<file path="config.mk">
export PLATFORM = asap7
export DESIGN_NAME = wire_seq_ctrl_flat
export DESIGN_NICKNAME = d
export VERILOG_FILES = /design/src/rtl/wire_seq_pkg.sv /design/src/rtl/wire_seq_ctrl_if.sv /design/src/rtl/wire_cut_detect.sv /design/src/rtl/wire_seq_ctrl.sv /design/src/flat_wrapper.sv
export SDC_FILE = /design/constraint.sdc
export NUM_CORES = 1
export LEC_CHECK = 0
export BUFFER_PORTS_ARGS = -buffer_cell BUFx2_ASAP7_75t_R
export CAP_MARGIN = 20
export CORE_MARGIN = 1
export CORE_UTILIZATION = 54
export CORNER = WC
export DETAILED_ROUTE_END_ITERATION = 8
export PLACE_DENSITY = 0.79
export SYNTH_ARGS = -nofsm -noshare
export SYNTH_HDL_FRONTEND = slang
export SYNTH_SLANG_ARGS = --single-unit
</file>
<file path="constraint.sdc">
# times in ps, capacitances in fF
create_clock -name clk -period 770 [get_ports clk]
set_input_delay 38.5 -clock clk [delete_from_list [all_inputs] [get_ports clk]]
set_output_delay 38.5 -clock clk [all_outputs]
set_load 5 [all_outputs]
</file>
<file path="src/rtl/wire_seq_pkg.sv">
// Shared encodings and widths for the wire-cut sequence controller.
// Included by every file of the block; see wire_seq_ctrl.sv for WIRE_SEQ_STRIKES_EN.
package wire_seq_pkg;
  localparam int WIRE_IDX_W = 3;
  localparam int STRIKE_W   = 3;

  typedef enum logic [1:0] {
    ST_IDLE     = 2'd0,
    ST_ARMED    = 2'd1,
    ST_DEFUSED  = 2'd2,
    ST_EXPLODED = 2'd3
  } state_e;

  // Saturating strike increment: never counts past the explosion limit.
  function automatic logic [STRIKE_W-1:0] sat_inc(input logic [STRIKE_W-1:0] v,
                                                  input logic [STRIKE_W-1:0] lim);
    return (v >= lim) ? lim : v + 1'b1;
  endfunction
endpackage

</file>
<file path="src/rtl/wire_seq_ctrl_if.sv">
// Handshake bundle between the game logic (master) and wire_seq_ctrl (slave).
interface wire_seq_ctrl_if #(parameter int NUM_WIRES = 6);
  import wire_seq_pkg::*;

  logic                    arm;
  logic [3*NUM_WIRES-1:0]  order;
  logic [NUM_WIRES-1:0]    wire_lvl;
  logic                    timeout;
  logic [1:0]              state;
  logic [WIRE_IDX_W-1:0]   step;
  logic [STRIKE_W-1:0]     strikes;
  logic                    strike_p;
  logic                    arm_err;

  modport master (output arm, order, wire_lvl, timeout,
                  input  state, step, strikes, strike_p, arm_err);
  modport slave  (input  arm, order, wire_lvl, timeout,
                  output state, step, strikes, strike_p, arm_err);
endinterface

</file>
<file path="src/rtl/wire_cut_detect.sv">
// Falling-edge detector for wire lines: reports newly cut wires, whether exactly
// one or several were cut this cycle, and the lowest cut wire index.
module wire_cut_detect
  import wire_seq_pkg::*;
#(
  parameter int NUM_WIRES = 6
) (
  input  logic [NUM_WIRES-1:0]  prev,
  input  logic [NUM_WIRES-1:0]  wire_lvl,
  input  logic [NUM_WIRES-1:0]  cut_mask,
  output logic [NUM_WIRES-1:0]  cut_vec,
  output logic                  single_cut,
  output logic                  multi_cut,
  output logic [WIRE_IDX_W-1:0] cut_idx
);
  always_comb begin
    cut_vec = prev & ~wire_lvl & ~cut_mask;
    cut_idx = '0;
    for (int i = NUM_WIRES - 1; i >= 0; i--) begin
      if (cut_vec[i]) cut_idx = WIRE_IDX_W'(i);
    end
    single_cut = ($countones(cut_vec) == 1);
    multi_cut  = ($countones(cut_vec) > 1);
  end
endmodule

</file>
<file path="src/rtl/wire_seq_ctrl.sv">
// Wire-cut defusal sequencer. Define WIRE_SEQ_STRIKES_EN to allow MAX_STRIKES
// wrong cuts before explosion; otherwise the first wrong cut detonates.
module wire_seq_ctrl
  import wire_seq_pkg::*;
#(
  parameter int NUM_WIRES   = 6,
  parameter int SEQ_LEN     = 6,
  parameter int MAX_STRIKES = 3
) (
  input  logic            clk,
  input  logic            rst,
  wire_seq_ctrl_if.slave  bus
);
`ifdef WIRE_SEQ_STRIKES_EN
  localparam int STRIKE_LIMIT = MAX_STRIKES;
`else
  // MAX_STRIKES has no effect in this build: a single strike is fatal.
  localparam int STRIKE_LIMIT = MAX_STRIKES - MAX_STRIKES + 1;
`endif
  localparam logic [STRIKE_W-1:0] STRIKE_MAX = STRIKE_W'(STRIKE_LIMIT);

  state_e                 state_q, state_d;
  logic [WIRE_IDX_W-1:0]  step_q, step_d;
  logic [STRIKE_W-1:0]    strikes_q, strikes_d;
  logic                   strike_p_q, strike_p_d;
  logic                   arm_err_q, arm_err_d;
  logic [NUM_WIRES-1:0]   cut_mask_q, cut_mask_d;
  logic [NUM_WIRES-1:0]   prev_q, prev_d;
  logic [3*NUM_WIRES-1:0] order_q, order_d;

  logic [NUM_WIRES-1:0]   cut_vec;
  logic                   single_cut, multi_cut;
  logic [WIRE_IDX_W-1:0]  cut_idx;
  logic                   arm_ok;
  logic [WIRE_IDX_W-1:0]  exp_idx;

  wire_cut_detect #(.NUM_WIRES(NUM_WIRES)) u_detect (
    .prev       (prev_q),
    .wire_lvl   (bus.wire_lvl),
    .cut_mask   (cut_mask_q),
    .cut_vec    (cut_vec),
    .single_cut (single_cut),
    .multi_cut  (multi_cut),
    .cut_idx    (cut_idx)
  );

  // Arm is only valid with all wires intact and a duplicate-free, in-range order.
  always_comb begin
    arm_ok = &bus.wire_lvl;
    for (int i = 0; i < SEQ_LEN; i++) begin
      if (int'(bus.order[3*i +: 3]) >= NUM_WIRES) arm_ok = 1'b0;
      for (int j = 0; j < i; j++) begin
        if (bus.order[3*i +: 3] == bus.order[3*j +: 3]) arm_ok = 1'b0;
      end
    end
  end

  always_comb begin
    exp_idx = '0;
    for (int k = 0; k < SEQ_LEN; k++) begin
      if (step_q == WIRE_IDX_W'(k)) exp_idx = order_q[3*k +: 3];
    end
  end

  always_comb begin
    state_d    = state_q;
    step_d     = step_q;
    strikes_d  = strikes_q;
    strike_p_d = 1'b0;
    arm_err_d  = 1'b0;
    cut_mask_d = cut_mask_q;
    prev_d     = prev_q;
    order_d    = order_q;
    case (state_q)
      ST_IDLE: begin
        if (bus.arm) begin
          if (arm_ok) begin
            state_d    = ST_ARMED;
            order_d    = bus.order;
            step_d     = '0;
            strikes_d  = '0;
            cut_mask_d = '0;
            prev_d     = bus.wire_lvl;
          end else begin
            arm_err_d = 1'b1;
          end
        end
      end
      ST_ARMED: begin
        prev_d     = bus.wire_lvl;
        cut_mask_d = cut_mask_q | cut_vec;
        // Timeout beats everything, including a simultaneous final correct cut.
        if (bus.timeout) begin
          state_d = ST_EXPLODED;
        end else if (single_cut && cut_idx == exp_idx) begin
          step_d = step_q + 1'b1;
          if (step_q == WIRE_IDX_W'(SEQ_LEN - 1)) state_d = ST_DEFUSED;
        end else if (single_cut || multi_cut) begin
          strike_p_d = 1'b1;
          strikes_d  = sat_inc(strikes_q, STRIKE_MAX);
          if (strikes_d == STRIKE_MAX) state_d = ST_EXPLODED;
        end
      end
      default: ;
    endcase
  end

  always_ff @(posedge clk) begin
    if (rst) begin
      state_q    <= ST_IDLE;
      step_q     <= '0;
      strikes_q  <= '0;
      strike_p_q <= 1'b0;
      arm_err_q  <= 1'b0;
      cut_mask_q <= '0;
      prev_q     <= '1;
      order_q    <= '0;
    end else begin
      state_q    <= state_d;
      step_q     <= step_d;
      strikes_q  <= strikes_d;
      strike_p_q <= strike_p_d;
      arm_err_q  <= arm_err_d;
      cut_mask_q <= cut_mask_d;
      prev_q     <= prev_d;
      order_q    <= order_d;
    end
  end

  assign bus.state    = state_q;
  assign bus.step     = step_q;
  assign bus.strikes  = strikes_q;
  assign bus.strike_p = strike_p_q;
  assign bus.arm_err  = arm_err_q;
endmodule
</file>
<file path="src/flat_wrapper.sv">
// flat-port wrapper written by rule: the top's interface ports become plain ports
module wire_seq_ctrl_flat import wire_seq_pkg::*;
#(
  parameter int NUM_WIRES   = 6,
  parameter int SEQ_LEN     = 6,
  parameter int MAX_STRIKES = 3
)
  (clk, rst, bus_arm, bus_order, bus_wire_lvl, bus_timeout, bus_state, bus_step, bus_strikes, bus_strike_p, bus_arm_err);
  wire_seq_ctrl_if #(.NUM_WIRES(NUM_WIRES)) bus_i ();
  input  logic clk;
  input  logic rst;
  input wire logic [$bits(bus_i.arm)-1:0] bus_arm;
  input wire logic [$bits(bus_i.order)-1:0] bus_order;
  input wire logic [$bits(bus_i.wire_lvl)-1:0] bus_wire_lvl;
  input wire logic [$bits(bus_i.timeout)-1:0] bus_timeout;
  output wire logic [$bits(bus_i.state)-1:0] bus_state;
  output wire logic [$bits(bus_i.step)-1:0] bus_step;
  output wire logic [$bits(bus_i.strikes)-1:0] bus_strikes;
  output wire logic [$bits(bus_i.strike_p)-1:0] bus_strike_p;
  output wire logic [$bits(bus_i.arm_err)-1:0] bus_arm_err;
  assign bus_i.arm = bus_arm;
  assign bus_i.order = bus_order;
  assign bus_i.wire_lvl = bus_wire_lvl;
  assign bus_i.timeout = bus_timeout;
  assign bus_state = bus_i.state;
  assign bus_step = bus_i.step;
  assign bus_strikes = bus_i.strikes;
  assign bus_strike_p = bus_i.strike_p;
  assign bus_arm_err = bus_i.arm_err;
  wire_seq_ctrl #(.NUM_WIRES(NUM_WIRES), .SEQ_LEN(SEQ_LEN), .MAX_STRIKES(MAX_STRIKES)) u_core (.clk(clk), .rst(rst), .bus(bus_i));
endmodule
</file>
Word level (Yosys, flattened, before mapping)
Cells that the tools add are included.
{"block": "op_classes", "n_mux": 59, "n_bitwise": 8, "shifts": 0, "n_eq_ne": 33, "order_cmp": 8, "mul": 0, "div_mod_pow": 0, "reduce_logical": 13, "add_sub_neg": 7}
{"op": "two-way mux 3 bit", "n": 20}
{"op": "equality test 3 bit", "n": 16}
{"op": "equality test 32 x 2 -> 1 bit, second input constant", "n": 1}
{"op": "two-way mux 6 bit", "n": 4}
{"op": "one-hot mux 6 bit (2 select lines)", "n": 2}
{"op": "two-way mux 1 bit", "n": 23}
{"op": "greater-or-equal comparator 3 bit, second input constant", "n": 6}
{"op": "AND reduction 6 bit", "n": 3}
{"op": "two-way mux 2 bit", "n": 7}
{"op": "AND 6 bit", "n": 2}
{"op": "NOT 6 bit", "n": 2}
{"op": "one-hot mux 3 bit (2 select lines)", "n": 2}
{"op": "inequality test 4 x 2 -> 1 bit, second input constant", "n": 2}
{"op": "adder 1 x 1 -> 2 bit", "n": 3}
{"op": "adder 3 x 1 -> 3 bit, second input constant", "n": 2}
{"op": "equality test 3 x 1 -> 1 bit, second input constant", "n": 2}
{"op": "equality test 3 x 2 -> 1 bit, second input constant", "n": 2}
{"op": "equality test 3 bit, second input constant", "n": 2}
{"op": "inequality test 2 x 1 -> 1 bit, second input constant", "n": 3}
{"op": "inequality test 2 bit, second input constant", "n": 3}
{"op": "bitwise OR 6 bit", "n": 1}
{"op": "AND reduction 3 bit", "n": 2}
{"op": "AND reduction 5 bit", "n": 1}
{"op": "adder 3 x 2 -> 4 bit", "n": 1}
{"op": "other kinds (14)", "n": 16}
{"block": "totals", "ramBits": 0, "regBits": 40, "out_inout_bits": 10, "romBits": 0, "input_bits": 28, "mem_count": 0, "latchBits": 0}

Longest topological paths before layout
Gate-level depths: netlist of the first run.
{"block": "depth", "depth_word": 25, "mapped_depth": 13, "depth_no_buf": 12}

Modules after synthesis
From an unflattened synthesis of the first run, not the netlist that was laid out.
{"block": "unflattened", "cells_unflattened": 389, "hier_area_um2": 46.743}
{"mod": "wire_seq_ctrl", "instances": 1, "seq_area_each_um2": 11.081, "cells_each": 348, "area_each_um2": 43.055}
{"mod": "wire_cut_detect", "instances": 1, "seq_area_each_um2": 0.000, "cells_each": 41, "area_each_um2": 3.689}

Worst setup path after synthesis of the first run
Ideal clock, no wire load.
{"block": "synth_path", "kind": "reg2reg", "startpoint": "reg u_core.cut_mask_q[1]", "endpoint": "reg u_core.step_q[2] (netlist: u_core.bus.step[2])", "stages_incl_launch_ff": 13, "path_slack_ps": 14.8, "setup_ps": 28.3, "path_buffers": 0, "arrival_time_ps": 727.0, "path_cell_list": "DFFHQNx1 -> INVx1 -> OR3x1 -> INVx1 -> FAx1 -> FAx1 -> NAND2x1 -> FAx1 -> OR3x1 -> NOR3x1 -> AO31x2 -> AND5x1 -> OA21x2"}
{"block": "synth_via", "elab_chain_len": 9}
{"item": "start: declaration", "line": "wire_seq_ctrl.sv:27", "source": "logic [NUM_WIRES-1:0] cut_mask_q, cut_mask_d;"}
{"item": "start signal: assignment", "line": "wire_seq_ctrl.sv:124", "source": "cut_mask_q <= cut_mask_d;"}
{"item": "NOT 6 bit (*)", "line": "wire_cut_detect.sv:17", "source": "cut_vec = prev & ~wire_lvl & ~cut_mask;"}
{"item": "AND 6 bit (*)", "line": "wire_cut_detect.sv:17"}
{"item": "adder 1 x 1 -> 2 bit (not written as such)", "line": "wire_cut_detect.sv:22", "source": "single_cut = ($countones(cut_vec) == 1);"}
{"item": "adder 2 x 2 -> 3 bit (not written as such)", "line": "wire_cut_detect.sv:22"}
{"item": "adder 3 x 2 -> 4 bit (not written as such)", "line": "wire_cut_detect.sv:22"}
{"item": "equality test 32 x 2 -> 1 bit", "line": "wire_cut_detect.sv:22"}
{"item": "logical AND 1 bit (*)", "line": "wire_seq_ctrl.sv:95", "source": "end else if (single_cut && cut_idx == exp_idx) begin"}
{"item": "inequality test 2 x 1 -> 1 bit (no line) (*)"}
{"item": "AND reduction 5 bit (no line) (*)"}
{"item": "end signal: assignment", "line": "wire_seq_ctrl.sv:120", "source": "step_q <= step_d;"}
{"item": "end: declaration", "line": "wire_seq_ctrl.sv:23", "source": "logic [WIRE_IDX_W-1:0] step_q, step_d;"}
Mark *: on every way between the ends. The rest lies on a longest branch, timed or not.
A chain may end at the register's enable or synchronous reset.

Final worst setup path of the first run
Ends and elaborated chain as after synthesis.

==> results of run 1 <==
==> cell usage after synthesis (2+ instances only) <==
master / count
XNOR2x2: 46
DFFHQNx1: 38
INVx1: 35
BUFx6f: 23
OA211x2: 23
OR3x1: 23
BUFx2: 20
NOR2x1: 19
AND3x1: 18
AND2x2: 17
NAND2x1: 17
OR2x2: 15
AO21x1: 8
AOI21x1: 7
OA21x2: 7
OR4x1: 7
BUFx3: 5
AO221x1: 4
FAx1: 3
OR5x1: 3
AND4x1: 2
AO22x1: 2
BUFx12f: 2
BUFx4f: 2
NOR3x1: 2
==> routing by layer <==
| metal | vias to the layer above | global-route usage | part of all wire |
|---|---|---|---|
| M1 | 1165 | - | - |
| M2 | 1576 | 0.1846 | 0.40 |
| M3 | 160 | 0.1538 | 0.47 |
| M4 | 26 | 0.02351 | 0.094 |
| M5 | 0 | 0.01934 | 0.033 |
| M6 | 0 | 0 | 0 |
| M7 | - | 0 | 0 |
==> critical path, stage by stage, from the launching register on <==
cell and delay [ps]:
DFFHQNx1 92, INVx1 17, OR3x1 52, INVx2 23, FAx1 93, FAx1 77, BUFx3 42, BUFx2 27
BUFx2 28, XNOR2x2 52, OR3x1 52, NOR3x1 27, AO31x2 48, AND5x1 65, OA21x2 33
==> state kept, by name (all words and copies together), names as in the netlist <==
signal	cells
u_core.bus.arm_err	1
u_core.bus.state	2
u_core.bus.step	3
u_core.bus.strike_p	1
u_core.bus.strikes	1
u_core.cut_mask_q	6
u_core.order_q	18
u_core.prev_q	6
==> placed cells by master (no fill, tap or decap), types with 2 or more instances in the layout <==
cell,count
BUFx2,56
XNOR2x2,46
DFFHQNx1,38
INVx1,33
OR3x1,23
OA211x2,23
NOR2x1,19
AND3x1,18
NAND2x1,17
AND2x2,17
OR2x2,15
AO21x1,8
OA21x2,7
OR4x1,7
AOI21x1,7
AO221x1,4
OR5x1,3
FAx1,3
INVx2,2
AO22x1,2
NOR3x1,2
AND4x1,2
TIELOx1,2
BUFx10,2
==> worst min-delay path by stage <==
stage,depth (start not counted),startpoint,endpoint,slack (ps)
finish,3,bus_arm,u_core.bus.arm_err,5
global route,3,bus_arm,u_core.bus.arm_err,3
CTS,3,bus_arm,u_core.bus.arm_err,5
detailed placement,1,u_core.cut_mask_q[0],u_core.cut_mask_q[0],79
global placement,1,u_core.cut_mask_q[0],u_core.cut_mask_q[0],78
floorplan,2,bus_wire_lvl[0],u_core.cut_mask_q[0],55
==> metrics by stage <==
step	power (mW)	util	area, µm²	hold WS [ps]	cells
5_1_grt	0.1293	0.5669	45.82	2.995	433
4_1_cts	0.1243	0.5648	45.65	5.038	431
6_report	0.1257	0.5669	45.82	5.459	433
3_5_place_dp	0.09441	0.5424	43.84	79.40	410
2_1_floorplan	0.09041	-	45.23	55.35	359
3_3_place_gp	0.09363	0.5424	43.84	77.55	410
==> power by group <==
part | leakage [nW] | total (mW) | internal (mW) | switching [mW]
combinational | 440 | 0.0456 | 0.0243 | 0.0209
clock | 14.3 | 0.0297 | 0.0142 | 0.0155
sequential | 101 | 0.0504 | 0.0487 | 0.00158
total | 556 | 0.126 | 0.0871 | 0.0380
==> logic make-up after synthesis <==
group	Yosys count
AOI/OAI and AO/OA	57
xor gates and xnor gates	47
adders and majority gates	3
buffers and inverters	87
DFF	38
other	1
and+or+nand+nor	125
==> timing repair <==
action,4_1_cts,5_1_grt
pin swaps,5,3
setup endpoints to repair,1,4
setup buffers,6,2
hold endpoints to repair,6,0
resized for setup,1,1
hold buffers,7,0
==> cell type report <==
| cell class | count | area (µm²) |
|---|---|---|
| tie | 2 | 0.08748 |
| tap | 66 | 1.925 |
| fill | 432 | 35.01 |
| clock buffer | 7 | 0.7727 |
| multi-input combinational | 232 | 26.52 |
| timing repair buffer | 52 | 3.805 |
| clock inverter | 1 | 0.07290 |
| inverter | 35 | 1.560 |
| sequential | 38 | 11.08 |
==> flow_summary.toml, run 1 <==
[run_status]
status = "complete, no violations"

[power]
leakagePower_nw = 555.6
vdd.ir_drop.worst_uv = 813.8
power_density_nw_per_um2 = 2743

[layout]
drive_gt1_frac = 0.4768
nets = 397
num_antenna_cells = 0
syn2layout_area_growth_pct = 1.421

[grt]
grt_pass1_vias = 2781
grt_overflow = 0
grt_pass1_wl_mm = 1.263
grt_max_degree = 29
gr-usage-all-layers = 0.07862

[synthesis]
yosysTopAreaCell = "DFFHQNx1"
synthAdderAreaFrac = 0.01355
ys_warn_count = 1
synthSimpleGateAreaFrac = 0.2552
synth_top_area_share = 0.2452
netlist_area_um2 = 45.18
yosysSeqAreaShare = 0.2452
synth-main-ff-cell = "DFFHQNx1"
synth_seq_cells = 38
yosys-top-cells-area = "DFFHQNx1 (25%), XNOR2x2 (16%), BUFx6f (7.4%)"
synth-compound-area-share = 0.1513
synth_cell_type_count = 35
synthArstFlopShare = 0
synth_xor_xnor_area_share = 0.1668
syn-mean-instance-area_um2 = 0.1262
synth_comb_area_leader = "simple AND/OR/NAND/NOR gates"
synthCells = 358

[detailed_routing]
routed_wl_um = 768
drtPass1Iterations = 4
m3WireLength_um = 362
antenna_left = 0
drt_iter0_markers = 97
vias_per_cell = 6.760
m2_length_um = 308
remaining_drc_errors = 0
route.m4.wl_um = 72
wl_per_cell_um = 1.774
via_count = 2927

[timing]
setup_slack_ps = 18.45
slew_headroom = 0.3746
fin_crit_sh = 0.9760
timing.fmax_ghz = 1.331
maxSlewViolCount = 0
finalClockSkew_ps = 9.441
rsz0062_at_grt = "false"
min_period_ps = 751.6
setup_viol = 0
tightest_slew_ps = 200.1
tns_ps = 0
final_hold_viol_count = 0

[critical_path]
startpoint_type = "flip-flop"
endpoint = "u_core.bus.step[2]"
end_kind = "flip-flop"
critical_path_arrival_ps = 809
rr_worst_depth = 14
r2r-start = "u_core.cut_mask_q[1]"
criticalPathCategory = "reg -> reg"
rr_endpoint = "u_core.bus.step[2]"
critPathMaxFanout = 6
reg2reg_slack_ps = 18
critical_path_required_ps = 828
critPathLaunch = "u_core.cut_mask_q[1]"

[place]
pre_cts_ws_ps = 5.090
gp_congestion = 0.6046
port_buffers = 35
dpl.hpwl_um = 572.5

[cts]
cts_root_buf = "BUFx2"
clk_pin_slew_ps = 60
cts.htree.levels = 2
ctsLongestPathBuffers = 2
numCtsBuffers = 5
cts_sinks = 38
insertion_delay_ps = 81
cts_tree = "built"

[die]
start_util = 0.5590
die_h_um = 11.15
die_w_um = 11.15
coreArea_um2 = 80.83
ioPinCount = 38
rows = 33
die-area_um2 = 124.3

[worst_hold_path]
min_path_type = "in -> reg"

[job]
drv_cap = 0
Power figures use the tool's default switching activity.
==> run 2: changes to the inputs <==
--- a/config.mk
+++ b/config.mk
@@ -14,4 +14,6 @@
 export PLACE_DENSITY = 0.79
 export SYNTH_ARGS = -nofsm -noshare
 export SYNTH_HDL_FRONTEND = slang
+export SYNTH_HIERARCHICAL = 1
+export SYNTH_MINIMUM_KEEP_SIZE = 0
 export SYNTH_SLANG_ARGS = --single-unit
==> run 2 against run 1 <==
Sequential share of layout area shrank 1.2 points. Final cell count grew 4.8%. Via count grew 6.1%. Sequential power is essentially flat. Critical path depth shrank 3. Clock skew shrank 0.65 ps.
==> flow_summary.toml, run 2 <==
[run_status]
status = "complete, no violations"

[detailed_routing]
drt_iter0_markers = 79
remaining_drc_errors = 0
routed_wl_um = 835
m2_length_um = 342
vias_per_cell = 6.844
via_count = 3107
drtPass1Iterations = 4
route.m4.wl_um = 57
antenna_left = 0
wl_per_cell_um = 1.839
m3WireLength_um = 409

[timing]
timing.fmax_ghz = 1.684
rsz0062_at_grt = "false"
tns_ps = 0
fin_crit_sh = 0.7713
tightest_slew_ps = 230.7
setup_slack_ps = 176.1
maxSlewViolCount = 0
finalClockSkew_ps = 8.794
final_hold_viol_count = 0
setup_viol = 0
min_period_ps = 593.9
slew_headroom = 0.2791

[cts]
numCtsBuffers = 5
ctsLongestPathBuffers = 2
cts_sinks = 38
cts_root_buf = "BUFx2"
cts_setup_buffers = 0
clk_pin_slew_ps = 61
insertion_delay_ps = 83
cts_tree = "built"
cts.htree.levels = 2

[die]
rows = 34
ioPinCount = 38
die_w_um = 11.30
die_h_um = 11.30
coreArea_um2 = 84.77
die-area_um2 = 127.8
start_util = 0.5514

[synthesis]
syn-mean-instance-area_um2 = 0.1202
netlist_top_cells_count = "INVx1 (46), DFFHQNx1 (38), XOR2x2 (38), NAND2x1 (32), BUFx3 (30)"
yosys-top-cells-area = "DFFHQNx1 (24%), XOR2x2 (13%), OA211x2 (6.5%)"
synthCells = 389
yosysMostFrequentCell = "INVx1"
synth_cell_type_count = 43
ys_warn_count = 34
yosysSeqAreaShare = 0.2371
yosysTopAreaCell = "DFFHQNx1"
synth_top_area_share = 0.2371
synthArstFlopShare = 0
netlist_area_um2 = 46.74
synth-main-ff-cell = "DFFHQNx1"
synth_seq_cells = 38

[place]
pre_cts_ws_ps = 169.2
dpl.hpwl_um = 623.3
placed_cell_area_um2 = 46.22
gp_congestion = 0.5740
port_buffers = 35

[critical_path]
rr_endpoint = "u_core/bus.step[1]"
critical_path_required_ps = 852
path_delay_family = "compound AO/OA/AOI/OAI gates"
critical_path_arrival_ps = 676
rr_worst_depth = 11
reg2reg_slack_ps = 176
cp_slowest_cell = "AO222x2"
r2r-start = "u_core/prev_q[2]"
critPathMaxFanout = 10
crit_path_cell_trace = "INVx1 > INVx1 > OR3x1 > XOR2x2 > AO211x2 > AO21x2 > INVx1 > OR3x1 > AO222x2 > OA211x2 > OR3x1"
startpoint_type = "flip-flop"
end_kind = "flip-flop"
criticalPathCategory = "reg -> reg"
cpPeakStageDelay_ps = 93
path_buf_inv = 3

[power]
pwr-share-comb = 0.293
p_int_uw = 93.94
power_density_nw_per_um2 = 2748
p_clk_frac = 0.325
vdd.ir_drop.worst_uv = 1131
swShare = 0.2861
p_seq_frac = 0.381
leakagePower_nw = 590.7
switchingPower_uw = 37.88

[layout]
design_area_um2 = 48.19
largest_reg_flops = 18
reg_top3 = "u_core/order_q (18), u_core/cut_mask_q (6), u_core/prev_q (6)"
final_core_util = 0.5685
final_common_cell = "BUFx2"
drive_gt1_frac = 0.4171
largest_register = "u_core/order_q"
layout_common_cells = "BUFx2 (52), INVx1 (46), XOR2x2 (38), DFFHQNx1 (38), NAND2x1 (32)"
num_antenna_cells = 0
nets = 413
syn2layout_area_growth_pct = 3.089

[grt]
grt_pass1_vias = 2872
grt_max_degree = 24
grt_overflow = 0
grt_pass1_wl_mm = 1.357
gr-usage-all-layers = 0.08267

[worst_hold_path]
min_path_cells = 4
min_path_type = "in -> reg"
hp-start = "bus_wire_lvl[3]"
hold_end = "u_core/prev_q[3]"

[job]
drv_cap = 0
## run 2: final cells by class
cell class / instances / area, µm²
Sequential cell: 38 / 11.08
Inverter: 52 / 2.420
Fill cell: 457 / 36.58
Timing Repair Buffer: 48 / 3.514
Tap cell: 68 / 1.983
Multi-Input combinational cell: 238 / 27.79
Clock buffer: 7 / 1.239
Clock inverter: 1 / 0.07290
Tie cell: 2 / 0.08748
## run 2: per-layer routing
metal / part of all wire / track usage / vias to the layer above
M1: - / - / 1255
M2: 0.41 / 0.1947 / 1674
M3: 0.49 / 0.1631 / 149
M4: 0.068 / 0.02131 / 29
M5: 0.031 / 0.02346 / 0
M6: 0 / 0 / 0
M7: 0 / 0 / -
## run 2: cell families after synthesis
| kind of cell | after synthesis | synth area share |
|---|---|---|
| xor+xnor | 44 | 0.1522 |
| compound gates | 83 | 0.2199 |
| simple gates | 110 | 0.2196 |
| flops | 38 | 0.2371 |
| buf+inv | 112 | 0.1675 |
| fa+ha+maj | 1 | 0.002807 |
| other cells | 1 | 0.0009357 |
## run 2: worst max path at each step
stage               slack, ps  cells after the start              from                  to
finish                    176                     11  u_core/prev_q[2]  u_core/bus.step[1]
global route              165                     11  u_core/prev_q[2]  u_core/bus.step[1]
CTS                       178                     11  u_core/prev_q[2]  u_core/bus.step[1]
detailed placement        169                      9      bus_order[1]  u_core/order_q[11]
global placement          175                      9      bus_order[1]   u_core/order_q[7]
floorplan                 180                     13  u_core/prev_q[2]  u_core/bus.step[0]
## run 2: what timing repair did
action | in CTS | in global routing
endpoints found under the hold margin | 9 | 0
endpoints found under the setup margin | 0 | 0
gates resized for setup | 0 | 0
hold buffers | 9 | 0
## run 2: power groups by stage
stage	clock (mW)	sequential [mW]	combinational, mW
6_report	0.0431	0.0505	0.0389
5_1_grt	0.0444	0.0506	0.0404
4_1_cts	0.0430	0.0504	0.0387
3_5_place_dp	0	0.0524	0.0380
3_3_place_gp	0	0.0524	0.0376
2_1_floorplan	0	0.0519	0.0355
## run 2: stage by stage
stage               std cells  power [mW]  hold WS (ps)
finish                    454      0.1324         7.183
floorplan                 390     0.08739         46.19
CTS                       454      0.1321         5.855
detailed placement        437     0.09047         78.01
global route              454      0.1354         4.313
global placement          437     0.09000         76.96
## run 2: worst reg2reg max path, stage delays in order, from the launching register on
cell and delay (ps):
DFFHQNx1 93, INVx1 19, INVx1 16, OR3x1 68
XOR2x2 61, AO211x2 39, AO21x2 38, INVx1 16
OR3x1 43, AO222x2 93, OA211x2 63, OR3x1 45
==> run 3: changes to the inputs <==
--- a/config.mk
+++ b/config.mk
@@ -8,10 +8,10 @@
 export BUFFER_PORTS_ARGS = -buffer_cell BUFx2_ASAP7_75t_R
 export CAP_MARGIN = 20
 export CORE_MARGIN = 1
-export CORE_UTILIZATION = 54
+export CORE_UTILIZATION = 55
 export CORNER = WC
 export DETAILED_ROUTE_END_ITERATION = 8
-export PLACE_DENSITY = 0.79
+export PLACE_DENSITY = 0.77
 export SYNTH_ARGS = -nofsm -noshare
 export SYNTH_HDL_FRONTEND = slang
 export SYNTH_HIERARCHICAL = 1
==> constraint.sdc (replaced) <==
# times in ps, capacitances in fF
create_clock -name clk -period 592 [get_ports clk]
set_input_delay 29.6 -clock clk [delete_from_list [all_inputs] [get_ports clk]]
set_output_delay 29.6 -clock clk [all_outputs]
set_load 5 [all_outputs]
==> run 3 against run 2 <==
Register-to-register slack worse by 160 ps. Die area is 1.5% lower. Utilization is 2.9 points higher. Global-route usage is 0.11 points lower. Total power is 26% higher. Clock power is 14% higher. Clock skew is 0.64 ps higher. Critical path type unchanged. Largest power group unchanged.
==> flow_summary.toml, run 3 (synthesis results as in run 2) <==
[run_status]
status = "complete, no violations"

[detailed_routing]
vias_per_cell = 6.955
via_count = 3220
remaining_drc_errors = 0
routed_wl_um = 841
drt_iter0_markers = 80
wl_per_cell_um = 1.816
antenna_left = 0
drtPass1Iterations = 4

[timing]
maxSlewViolCount = 0
rsz0062_at_grt = "false"
min_period_ps = 572.3
finalClockSkew_ps = 9.438
slew_headroom = 0.1778
fin_crit_sh = 0.9667
tightest_slew_ps = 263.1
timing.fmax_ghz = 1.747
tns_ps = 0
final_hold_viol_count = 0
setup_viol = 0

[layout]
num_antenna_cells = 0
regArea_um2 = 11.08
layout_common_cells = "BUFx2 (63), INVx1 (46), XOR2x2 (38), DFFHQNx1 (38), NAND2x1 (32)"
nets = 424
drive_gt1_frac = 0.4332
nFillCells = 418
design_area_um2 = 48.83
final_common_cell = "BUFx2"
multiInputGateArea_um2 = 27.96
largest_register = "u_core/order_q"
reg_top3 = "u_core/order_q (18), u_core/cut_mask_q (6), u_core/prev_q (6)"
largest_reg_flops = 18
syn2layout_area_growth_pct = 4.461

[die]
rows = 33
start_util = 0.5715
die_h_um = 11.22
die_w_um = 11.22
ioPinCount = 38
die-area_um2 = 125.8
coreArea_um2 = 81.79

[power]
pwr-share-comb = 0.312
swShare = 0.2939
switchingPower_uw = 49.01
p_clk_frac = 0.295
power_density_nw_per_um2 = 3415
leakagePower_nw = 598.8
p_seq_frac = 0.393
vdd.ir_drop.worst_uv = 1271
p_int_uw = 117.2

[place]
port_buffers = 35
gp_congestion = 0.5340
dpl.hpwl_um = 608.1
placed_cell_area_um2 = 46.29

[cts]
cts_sinks = 38
cts_root_buf = "BUFx2"
ctsLongestPathBuffers = 2
insertion_delay_ps = 81
clk_pin_slew_ps = 62
cts_tree = "built"
ctsResizeCount = 0
numCtsBuffers = 5
cts.htree.levels = 2

[critical_path]
critical_path_required_ps = 672
critical_path_arrival_ps = 652
r2r-start = "u_core/prev_q[1]"
rr_endpoint = "u_core/bus.step[1]"
rr_worst_depth = 12
critPathLaunch = "u_core/prev_q[1]"
reg2reg_slack_ps = 20
criticalPathCategory = "reg -> reg"
startpoint_type = "flip-flop"
critPathMaxFanout = 7
end_kind = "flip-flop"

[grt]
grt_pass1_wl_mm = 1.345
grt_pass1_vias = 2958
grt_overflow = 0
gr-usage-all-layers = 0.08153
grt_max_degree = 30

[worst_hold_path]
hp-start = "bus_arm"
min_path_cells = 3
min_path_type = "in -> reg"
hold_end = "u_core/bus.arm_err"

[job]
drv_cap = 0
-- run 3: worst max path at each step --
stage / depth (start not counted) / endpoint / slack, ps
after floorplan: 13 / u_core/bus.step[0] / 2
after global placement: 12 / u_core/bus.step[1] / 28
after detailed placement: 12 / u_core/bus.step[1] / 20
after CTS: 12 / u_core/bus.step[1] / 9
after global routing: 12 / u_core/bus.step[1] / 4
final: 12 / u_core/bus.step[1] / 20
-- run 3: metrics by stage --
stage / instances / setup WS, ps / utilization / hold slack [ps] / power [mW]
final: 463 / 19.69 / 0.5970 / 4.717 / 0.1668
after global routing: 463 / 3.989 / 0.5970 / -1.207 / 0.1711
after CTS: 460 / 9.337 / 0.5930 / 0.4883 / 0.1655
after detailed placement: 437 / 20.05 / 0.5660 / 70.89 / 0.1178
after global placement: 437 / 28.01 / 0.5660 / 71.01 / 0.1173
after floorplan: 390 / 2.022 / - / 37.29 / 0.1135
-- run 3: power by group through the flow --
stage / Clock, mW / Combinational (mW) / Sequential [mW]
after floorplan: 0 / 0.0460 / 0.0674
after global placement: 0 / 0.0492 / 0.0681
after detailed placement: 0 / 0.0497 / 0.0681
after CTS: 0.0490 / 0.0511 / 0.0655
after global routing: 0.0511 / 0.0543 / 0.0657
final: 0.0492 / 0.0520 / 0.0655
-- run 3: what timing repair did --
action | in CTS | in global routing
endpoints found under the setup margin | 0 | 3
setup buffers | 0 | 1
endpoints found under the hold margin | 9 | 1
hold buffers | 15 | 1
-- run 3: final cells by class --
| type | count | share of cell area |
|---|---|---|
| Tap cell | 66 | 0.03941 |
| Multi-Input combinational cell | 239 | 0.5727 |
| Inverter | 52 | 0.04957 |
| Clock buffer | 8 | 0.02299 |
| Tie cell | 2 | 0.001792 |
| Sequential cell | 38 | 0.2269 |
| Timing Repair Buffer | 58 | 0.08659 |
-- run 3: per-layer routing --
| layer | up-vias | wire length, µm | GRT usage |
|---|---|---|---|
| M3 | 199 | 389 | 0.1534 |
| M7 | - | 0 | 0 |
| M1 | 1282 | - | - |
| M4 | 17 | 79 | 0.02130 |
| M5 | 0 | 19 | 0.01910 |
| M2 | 1722 | 353 | 0.2029 |
| M6 | 0 | 0 | 0 |
-- run 3: critical path, cell delays in order (launching register included) --
cell	delay [ps]
DFFHQNx1	96
INVx1	20
INVx1	14
OR3x2	69
INVx3	20
AND3x1	39
AO211x2	33
AO21x2	36
INVx1	15
OR3x1	50
AO222x2	79
OA211x2	54
OR3x1	45
